## src/rtl/program_loader.sv

```systemverilog
// program_loader: assembles a framed little-endian byte image into 32-bit words,
// writes them into the processor load port, then starts it and waits for end_signal.
module program_loader #(
    parameter int IMEM_DEPTH = 256,
    parameter int DMEM_DEPTH = 256
) (
    input  logic        clk,
    input  logic        reset,
    input  logic [7:0]  byte_in,
    input  logic        byte_valid,
    output logic        byte_ready,
    output logic [31:0] new_instruction,
    output logic        add_into,
    output logic        load_valid,
    output logic        start_signal,
    input  logic        end_signal,
    output logic        done,
    output logic        error
);
    typedef enum logic [2:0] {S_IDLE, S_HDR, S_INSTR, S_DATA, S_RUN, S_FIN, S_ERR} state_t;
    localparam logic [15:0] IMAX = 16'(IMEM_DEPTH);
    localparam logic [15:0] DMAX = 16'(DMEM_DEPTH);
    state_t      r_state, w_next;
    logic [1:0]  r_bcnt;
    logic [31:0] r_word;
    logic [15:0] r_nd, r_cnt;
    logic [31:0] r_new;
    logic        r_add, r_lv, r_start, r_done, r_err;
    logic [31:0] w_word;
    logic        w_acc, w_last, w_seg;
    assign w_seg      = r_state == S_INSTR || r_state == S_DATA;
    assign byte_ready = (r_state == S_HDR || w_seg) && !r_lv;
    assign w_acc      = byte_valid && byte_ready;
    assign w_last     = w_acc && r_bcnt == 2'd3;
    assign w_word     = {byte_in, r_word[31:8]};
    assign new_instruction = r_new;
    assign add_into        = r_add;
    assign load_valid      = r_lv;
    assign start_signal    = r_start;
    assign done            = r_done;
    assign error           = r_err;
    // Segment exits are taken in the strobe cycle, so RUN starts after the final load_valid
    always_comb begin
        w_next = r_state;
        case (r_state)
            S_IDLE:  w_next = S_HDR;
            S_HDR:   if (w_last)
                         w_next = (w_word[15:0] > IMAX || w_word[31:16] > DMAX) ? S_ERR :
                                  w_word[15:0] != '0 ? S_INSTR :
                                  w_word[31:16] != '0 ? S_DATA : S_RUN;
            S_INSTR: if (r_lv && r_cnt == '0) w_next = r_nd != '0 ? S_DATA : S_RUN;
            S_DATA:  if (r_lv && r_cnt == '0) w_next = S_RUN;
            S_RUN:   if (end_signal) w_next = S_FIN;
            default: w_next = r_state;
        endcase
    end
    always_ff @(posedge clk or negedge reset) begin
        if (!reset) begin
            r_state <= S_IDLE;
            r_bcnt  <= '0;
            r_word  <= '0;
            r_nd    <= '0;
            r_cnt   <= '0;
            r_new   <= '0;
            r_add   <= 1'b0;
            r_lv    <= 1'b0;
            r_start <= 1'b0;
            r_done  <= 1'b0;
            r_err   <= 1'b0;
        end else begin
            r_state <= w_next;
            r_lv    <= 1'b0;
            if (w_acc) begin
                r_word <= w_word;
                r_bcnt <= r_bcnt + 2'd1;
            end
            if (r_state == S_HDR && w_last) begin
                r_nd  <= w_word[31:16];
                r_cnt <= w_word[15:0] != '0 ? w_word[15:0] : w_word[31:16];
            end
            if (w_seg && w_last) begin
                r_new <= w_word;
                r_lv  <= 1'b1;
                r_cnt <= r_cnt - 16'd1;
                if (r_state == S_DATA) r_add <= 1'b1;
            end
            if (r_state == S_INSTR && w_next == S_DATA) r_cnt <= r_nd;
            if (w_next == S_RUN) r_start <= 1'b1;
            if (w_next == S_FIN) r_done <= 1'b1;
            if (w_next == S_ERR) r_err <= 1'b1;
        end
    end
endmodule

```

## config.mk

```make
export PLATFORM = asap7
export DESIGN_NAME = program_loader
export DESIGN_NICKNAME = d
export VERILOG_FILES = /design/src/rtl/program_loader.sv
export SDC_FILE = /design/constraint.sdc
export NUM_CORES = 1
export LEC_CHECK = 0
export BUFFER_PORTS_ARGS = -buffer_cell BUFx3_ASAP7_75t_R
export CAP_MARGIN = 10
export CORE_MARGIN = 0.5
export CORE_UTILIZATION = 55
export CORNER = TC
export CTS_CLUSTER_DIAMETER = 8
export DETAILED_ROUTE_END_ITERATION = 12
export HOLD_SLACK_MARGIN = 6.0
export PLACE_DENSITY = 0.84
export SYNTH_ARGS = -nofsm -noshare
export SYNTH_HDL_FRONTEND = slang
export SYNTH_SLANG_ARGS = --single-unit
```

## constraint.sdc

```tcl
# times in ps, capacitances in fF
create_clock -name clk -period 350 [get_ports clk]
set_input_delay 17.5 -clock clk [delete_from_list [all_inputs] [get_ports clk]]
set_output_delay 17.5 -clock clk [all_outputs]
set_load 2 [all_outputs]
```

==> results.cfg, run 1 <==
[routing]
num_vias = 5462
antenna_left = 0
drt_pass1_iterations = 4
drt_wl_total_mm = 1.60
wl_m2_um = 516
drc = 0
routed_via_density = 7.18
wire_per_inst_um = 2.11
drt_iter0_drc = 133
wl_m3_um = 815
dr_wl_m4_um = 216

[power_and_ir_drop]
p_per_area_nw_per_um2 = 5150
power.total_mw = 0.463
peakVddDrop_mv = 2.26
leakagePower_nw = 78.4

[worst_setup_path]
crit_family = simple AND/OR/NAND/NOR gates
r2r_slack_ps = 28
cp.depth = 6
crit_chain = AND4x1, AND2x2, NAND2x1, OR4x1, NAND3x2, AO31x2
critPathMaxFanout = 15
worst_r2r_endpoint = done
end_kind = flip-flop
cp_data_arrival_time_ps = 371
crit_buf_inv = 0
worst_path_max_delay_cell = DFFASRHQNx1
rr_startpoint = r_word[14]
critPathMaxStageDelay_ps = 80
start_kind = flip-flop
crit_type = reg2reg
rr_worst_depth = 6
cp_data_required_time_ps = 399

[placement]
gp_congestion = 0.596
place_inst = 721
port_buffers = 49
dp_hpwl_mm = 1.13

[floorplanning]
core_area_um2 = 131
die_w_um = 12.6
io_pins = 50
rows = 42
dieHeight_um = 12.6
start_util = 0.569
dieArea_um2 = 160

[cts]
cts_buffers = 9
post_cts_resized = 0
htree_levels = 3
cts_tree = done
cts.path.max_buffers = 2
cts_setup_buffers = 0
clkLatencyLatePin_ps = 67
root_buffer = BUFx4
path_clk_slew_ps = 29
clock-sinks = 98

[final_layout]
final_util = 0.686
final_cell_mix = 98 x DFFASRHQNx1, 98 x TIEHIx1, 74 x BUFx3
final_net_count = 684
areaGrowthSynthToFinish_pct = 20.6
multi_input_comb_area_um2 = 32.8
ff_latch_area_um2 = 37.1
layout-drive-gt1-share = 0.321
fillers = 623
insertedDiodeCount = 0
fin_cells = 761

[synthesis]
synth-seq-cells = 98
synthAdderAreaFrac = 0
synthSimpleGateAreaFrac = 0.193
ys_seq_area_frac = 0.498
netlist_area_um2 = 74.6
ys_types = 38
synthXorXnorAreaFrac = 0.0301
synth-compound-area-share = 0.217
synth_comb_area_leader = compound AO/OA/AOI/OAI gates
synth_cells = 488
avgSynthCellArea_um2 = 0.153
yosysWarnings = 1

[global_route]
grt_pass1_vias = 4892
grt_overflow = 0
track_usage = 0.126
grt_pass1_wl_mm = 2.53
grt_max_degree = 44

[sta]
holdWs_ps = 7.15
tightest_slew_ps = 191
rsz0062_at_grt = no
finalClockSkew_ps = 5.19
final.min_clock_period_ps = 322
slew_headroom = 0.404
finalHoldViolCount = 0
tns_ps = 0
setup_violations = 0
slew_viol_final = 0
fmax_mhz = 3100
final.period_utilization = 0.921

[min_path]
hold_path_depth = 4
hold_start = byte_in[5]
hp-class = in2reg
whs_endpoint = r_word[29]

[run_status]
status = complete, no violations

[run]
drv_cap = 0
[state kept, by name, summed over array words and instances, names as in the netlist, 2 cells and up]
name	count
new_instruction	32
r_bcnt	2
r_cnt	16
r_nd	16
r_state	3
r_word	24
[per-stage QoR]
stage               setup slack [ps]  cell area (um^2)
floorplan                       41.8              78.8
global placement                38.9              86.3
detailed placement              33.5              86.3
CTS                             28.3              89.8
global route                    20.6              90.0
finish                          27.5              90.0
[worst max path at each step]
stage               startpoint                  to
detailed placement    r_cnt[0]               error
floorplan           r_state[1]  new_instruction[0]
global placement    r_word[20]                done
CTS                 r_word[14]                done
global route        r_word[20]                done
finish              r_word[14]                done
[report_power, final]
part / switching (mW) / internal [mW]
combinational: 0.0199 / 0.00663
clock: 0.109 / 0.0975
sequential: 0 / 0.230
total: 0.129 / 0.334
[layer usage]
metal	up-vias	track usage	part of all wire
M2	2967	0.298	0.32
M7	-	0	0
M6	0	0	0.00062
M5	2	0.0387	0.033
M1	1937	-	-
M4	65	0.0296	0.13
M3	491	0.255	0.51
[layout make-up]
class                      count  area share
tap                           84      0.0272
clock buffer                  14      0.0198
inverter                      63      0.0308
multi-input combinational    302       0.365
clock inverter                 2     0.00194
sequential                    98       0.413
timing repair buffer         100      0.0947
tie                           98      0.0476
[logic make-up (layout without fill, tap and decap cells)]
group                  after synthesis  after routing
XOR/XNOR                            14             14
flip-flops                          98             98
other                                1             98
buffers and inverters               87            179
AO/OA/AOI/OAI                      142            142
AND/OR/NAND/NOR                    146            146
[cell usage after synthesis (all sizes together)]
cell type / count / area [um^2]
AND2: 15 / 1.46
AND3: 36 / 3.28
AND4: 13 / 1.39
AND5: 7 / 1.17
AO21: 33 / 2.90
AO22: 1 / 0.131
AO221: 6 / 0.875
AO31: 1 / 0.233
AOI21: 25 / 2.92
AOI211: 6 / 1.05
AOI221: 3 / 0.612
BUF: 24 / 1.81
DFFASRHQN: 98 / 37.1
INV: 63 / 2.76
NAND2: 46 / 4.20
NAND3: 1 / 0.292
NOR2: 20 / 1.81
OA21: 38 / 3.88
OA211: 16 / 1.87
OA22: 1 / 0.146
OAI21: 5 / 0.583
OAI22: 7 / 1.02
OR3: 3 / 0.277
OR4: 5 / 0.510
TIEHI: 1 / 0.0437
XNOR2: 8 / 1.28
XOR2: 6 / 0.962
[tightest hold or removal path: stages]
cell and delay, ps:
BUFx2 15, BUFx3 18, BUFx2 21, AO21x1 21
[timing repair]
item / CTS / global route
hold buffers: 22 / 2
setup endpoints to repair: 0 / 0
endpoints found under the hold margin: 100 / 2
No activity file was read; power rests on OpenSTA's default activity.
==> run 2: changes to the inputs <==
--- a/config.mk
+++ b/config.mk
@@ -5,6 +5,7 @@
 export SDC_FILE = /design/constraint.sdc
 export NUM_CORES = 1
 export LEC_CHECK = 0
+export ABC_AREA = 1
 export BUFFER_PORTS_ARGS = -buffer_cell BUFx3_ASAP7_75t_R
 export CAP_MARGIN = 10
 export CORE_MARGIN = 0.5
==> results.cfg, run 2 <==
[worst_setup_path]
rr_worst_depth = 10
startpoint = load_valid
worst_path_max_delay_cell = DFFASRHQNx1
critPathMaxStageDelay_ps = 72
crit_top_cell = OAI21x1
start_kind = flip-flop
cp_data_required_time_ps = 399
crit_family = simple AND/OR/NAND/NOR gates
end_kind = flip-flop
cp_data_arrival_time_ps = 385
cp.depth = 10
crit_buf_inv = 2
rr_startpoint = load_valid
crit_type = reg2reg
worst_r2r_endpoint = r_cnt[13]
r2r_slack_ps = 14
crit_chain = AND2x2, NAND3x2, NOR2x2, NAND2x2, INVx2, NAND2x1, OAI21x1, OAI21x1, INVx1, AOI21x1
critPathMaxFanout = 15
crit_end = r_cnt[13]

[run]
drv_cap = 0

[cts]
root_buffer = BUFx4
cts.path.max_buffers = 2
htree_levels = 3
cts_tree = done
path_clk_slew_ps = 29
clkLatencyLatePin_ps = 67
cts_buffers = 9
clock-sinks = 98
post_cts_resized = 0

[routing]
drt_wl_total_mm = 1.64
drt_iter0_drc = 153
drt_pass1_iterations = 4
routed_via_density = 6.42
num_vias = 5820
drc = 0
wire_per_inst_um = 1.80
antenna_left = 0

[global_route]
grt_pass1_vias = 5500
grt_pass1_wl_mm = 2.68
grt_overflow = 0
grt_use_m3 = 0.251
track_usage = 0.119
top_usage_layer = M2
grt_max_degree = 60
use_m4 = 0.0224
use_m2 = 0.278

[synthesis]
yosysWarnings = 1
synthTopCellsByArea = DFFASRHQNx1 44%, NOR2x1 12%, AO21x1 9.3%
ys_types = 28
netlist_area_um2 = 83.7
async_reset_ff_frac = 1.00
synth-seq-cells = 98
ys_seq_area_frac = 0.444
avgSynthCellArea_um2 = 0.133
ys.flop_type = DFFASRHQNx1
synth_area_leader_cell = DFFASRHQNx1
synth_cells = 628
synth.most_common_cell = NOR2x1
synth.top_cell.area_share = 0.444
netlist_top_cells_count = 112 x NOR2x1, 103 x INVx1, 98 x DFFASRHQNx1

[sta]
finalHoldViolCount = 0
final.min_clock_period_ps = 336
finalClockSkew_ps = 4.54
slew_headroom = 0.440
rsz0062_at_grt = no
final.period_utilization = 0.959
holdWs_ps = 4.60
slew_viol_final = 0
tightest_slew_ps = 179
setup_violations = 0
tns_ps = 0
fmax_mhz = 2980

[floorplanning]
core_area_um2 = 149
dieHeight_um = 13.3
rows = 45
die_w_um = 13.3
dieArea_um2 = 178
start_util = 0.562
io_pins = 50

[final_layout]
areaGrowthSynthToFinish_pct = 18.4
largest_reg_flops = 32
final_net_count = 824
insertedDiodeCount = 0
final_cell_mix = 112 x NOR2x1, 103 x INVx1, 98 x DFFASRHQNx1, 98 x TIEHIx1, 89 x AO21x1
final_common_cell = NOR2x1
layout-drive-gt1-share = 0.204
final_util = 0.666
stdcell_area_um2 = 99.1

[power_and_ir_drop]
leakagePower_nw = 86.2
p_per_area_nw_per_um2 = 4360
peakVddDrop_mv = 1.69
power.total_mw = 0.433

[placement]
dp_hpwl_mm = 1.25
dpl_cell_area_um2 = 95.5
gp_congestion = 0.565
port_buffers = 49

[run_status]
status = complete, no violations

[min_path]
hp-class = in2async
-- run 2: cell type report --
class	count	area, um^2
clock buffer	12	1.47
clock inverter	4	0.394
fill	716	49.8
inverter	107	4.77
multi-input combinational	397	39.6
sequential	98	37.1
tap	90	2.62
tie	98	4.29
timing repair buffer	101	8.85
-- run 2: logic make-up (layout without fill, tap and decap cells) --
| kind of cell | Yosys count | in the layout | synth area share |
|---|---|---|---|
| flip-flops | 98 | 98 | 0.444 |
| XOR/XNOR | 7 | 7 | 0.0134 |
| AO/OA/AOI/OAI | 157 | 157 | 0.186 |
| buffers and inverters | 132 | 224 | 0.0826 |
| AND/OR/NAND/NOR | 233 | 233 | 0.274 |
| other | 1 | 98 | 0.000523 |
-- run 2: layer usage --
layer,up-vias,wire [um]
M7,-,0
M6,0,0
M5,0,32
M4,38,176
M3,402,870
M2,3164,557
M1,2216,-
-- run 2: where the power goes --
part | internal (mW) | switching [mW]
Clock | 0.0842 | 0.116
Combinational | 0.00594 | 0.0199
Sequential | 0.207 | 0
Total | 0.297 | 0.135
-- run 2: worst min path at each step --
stage	startpoint	to
final	reset	new_instruction[28]
after detailed placement	reset	done
after CTS	byte_valid	r_word[26]
after global placement	reset	add_into
after floorplan	reset	add_into
after global routing	byte_in[4]	r_word[28]
-- run 2: repair_timing --
item | CTS | global route
setup endpoints to repair | 0 | 7
setup buffers | 0 | 4
hold buffers | 19 | 0
hold endpoints to repair | 64 | 0
-- run 2: worst min-delay path, stage by stage --
cell	delay (ps)
BUFx2	13
BUFx2	15
BUFx2	16
BUFx3	17
BUFx6f	29
-- run 2: stage by stage --
stage | instances | worst slack, ps
after floorplan | 725 | 28.6
after global placement | 868 | 20.3
after detailed placement | 868 | 11.7
after CTS | 903 | 12.4
after global routing | 907 | 1.90
final | 907 | 14.4
==> run 3: changes to the inputs <==
==> constraint.sdc (replaced) <==
# times in ps, capacitances in fF
create_clock -name clk -period 350 [get_ports clk]
set_input_delay 52.5 -clock clk [delete_from_list [all_inputs] [get_ports clk]]
set_output_delay 52.5 -clock clk [all_outputs]
set_load 2 [all_outputs]
==> results.cfg, run 3 (synthesis results as in run 2) <==
[power_and_ir_drop]
p_per_area_nw_per_um2 = 4380
power.total_mw = 0.429
leakagePower_nw = 84.2
peakVddDrop_mv = 1.65

[final_layout]
stdcell_area_um2 = 97.9
layout-drive-gt1-share = 0.188
final_cell_mix = 112 x NOR2x1, 103 x INVx1, 98 x DFFASRHQNx1, 98 x TIEHIx1, 89 x AO21x1
insertedDiodeCount = 0
final_net_count = 807
areaGrowthSynthToFinish_pct = 17.0
final_common_cell = NOR2x1
largest_reg_flops = 32

[sta]
finalHoldViolCount = 0
tns_ps = 0
final.period_utilization = 0.952
setup_violations = 0
finalClockSkew_ps = 6.03
holdWs_ps = 11.1
tightest_slew_ps = 153
final.min_clock_period_ps = 333
fmax_mhz = 3000
slew_viol_final = 0
rsz0062_at_grt = no
slew_headroom = 0.522

[worst_setup_path]
critPathMaxFanout = 12
cp_data_required_time_ps = 400
crit_chain = NAND2x2, NAND3x2, NOR2x2, NAND2x2, INVx2, NAND2x1, AND3x1, OAI21x1, NAND2x1
end_kind = flip-flop
critPathMaxStageDelay_ps = 85
cp_data_arrival_time_ps = 383
crit_type = reg2reg
worst_path_max_delay_cell = DFFASRHQNx1
start_kind = flip-flop

[routing]
drt_wl_total_mm = 1.59
routed_via_density = 6.40
drt_iter0_drc = 148
num_vias = 5693
wire_per_inst_um = 1.78
drc = 0
drt_pass1_iterations = 4
antenna_left = 0

[cts]
clkLatencyLatePin_ps = 69
clock-sinks = 98
root_buffer = BUFx4
cts_tree = done
cts.path.max_buffers = 2
post_cts_resized = 0
path_clk_slew_ps = 31
htree_levels = 3
cts_buffers = 9

[placement]
port_buffers = 49
dpl_cell_area_um2 = 95.2
gp_congestion = 0.572
dp_hpwl_mm = 1.22

[floorplanning]
die_w_um = 13.3
dieArea_um2 = 178
dieHeight_um = 13.3
core_area_um2 = 149
io_pins = 50
rows = 45
start_util = 0.562

[global_route]
grt_overflow = 0
track_usage = 0.115
grt_max_degree = 50
grt_pass1_vias = 5402
grt_pass1_wl_mm = 2.59

[run]
drv_cap = 0

[run_status]
status = complete, no violations

[min_path]
hp-class = in2reg
[run 3: final timing paths]
| kind | start | endpoint | slack (ps) | depth (start not counted) |
|---|---|---|---|---|
| worst max-delay path | r_state[1] | r_cnt[7] | 17 | 9 |
| min in group asynchronous | reset | done | 16 | 2 |
| worst min register to register | error | error | 56 | 1 |
| worst max register to register | r_state[1] | r_cnt[7] | 17 | 9 |
| worst min-delay path | byte_in[1] | r_word[25] | 11 | 2 |
| max in group asynchronous | reset | new_instruction[15] | 228 | 3 |
[run 3: critical path, delay by kind of cell (launching register included)]
kind / cells / cell delay [ps]
and+or+nand+nor: 7 / 177
DFF: 1 / 85
buffers and inverters: 1 / 37
AOI/OAI and AO/OA: 1 / 13
[run 3: what timing repair did]
item / in CTS / in global routing
setup buffers: 0 / 5
hold buffers: 3 / 1
setup endpoints to repair: 0 / 4
hold endpoints to repair: 11 / 1
[run 3: layer usage]
layer	up-vias	wire length [um]	GRT usage
M5	0	37	0.0321
M3	381	839	0.242
M7	-	0	0
M4	39	170	0.0184
M1	2182	-	-
M2	3091	540	0.267
M6	0	0	0
[run 3: cell type report]
cell class,instances,area [um^2]
multi-input cells,397,39.6
clock buffers,11,1.30
repair buffers,84,7.52
fillers,715,51.0
well taps,90,2.62
clock inverters,5,0.700
flip-flops and latches,98,37.1
inverters,107,4.77
tie cells,98,4.29
[run 3: through the flow]
step                std cells  setup WS (ps)   util
floorplan                 725           28.6      -
global placement          865           17.9  0.639
detailed placement        865           11.5  0.639
CTS                       884           9.25  0.654
global route              890           5.26  0.658
finish                    890           16.8  0.658
[run 3: power breakdown]
| part | internal (mW) | leakage (nW) | switching (mW) |
|---|---|---|---|
| Sequential | 0.207 | 15.7 | 0 |
| Clock | 0.0774 | 2.29 | 0.121 |
| Combinational | 0.00434 | 66.3 | 0.0189 |
| Total | 0.289 | 84.2 | 0.140 |
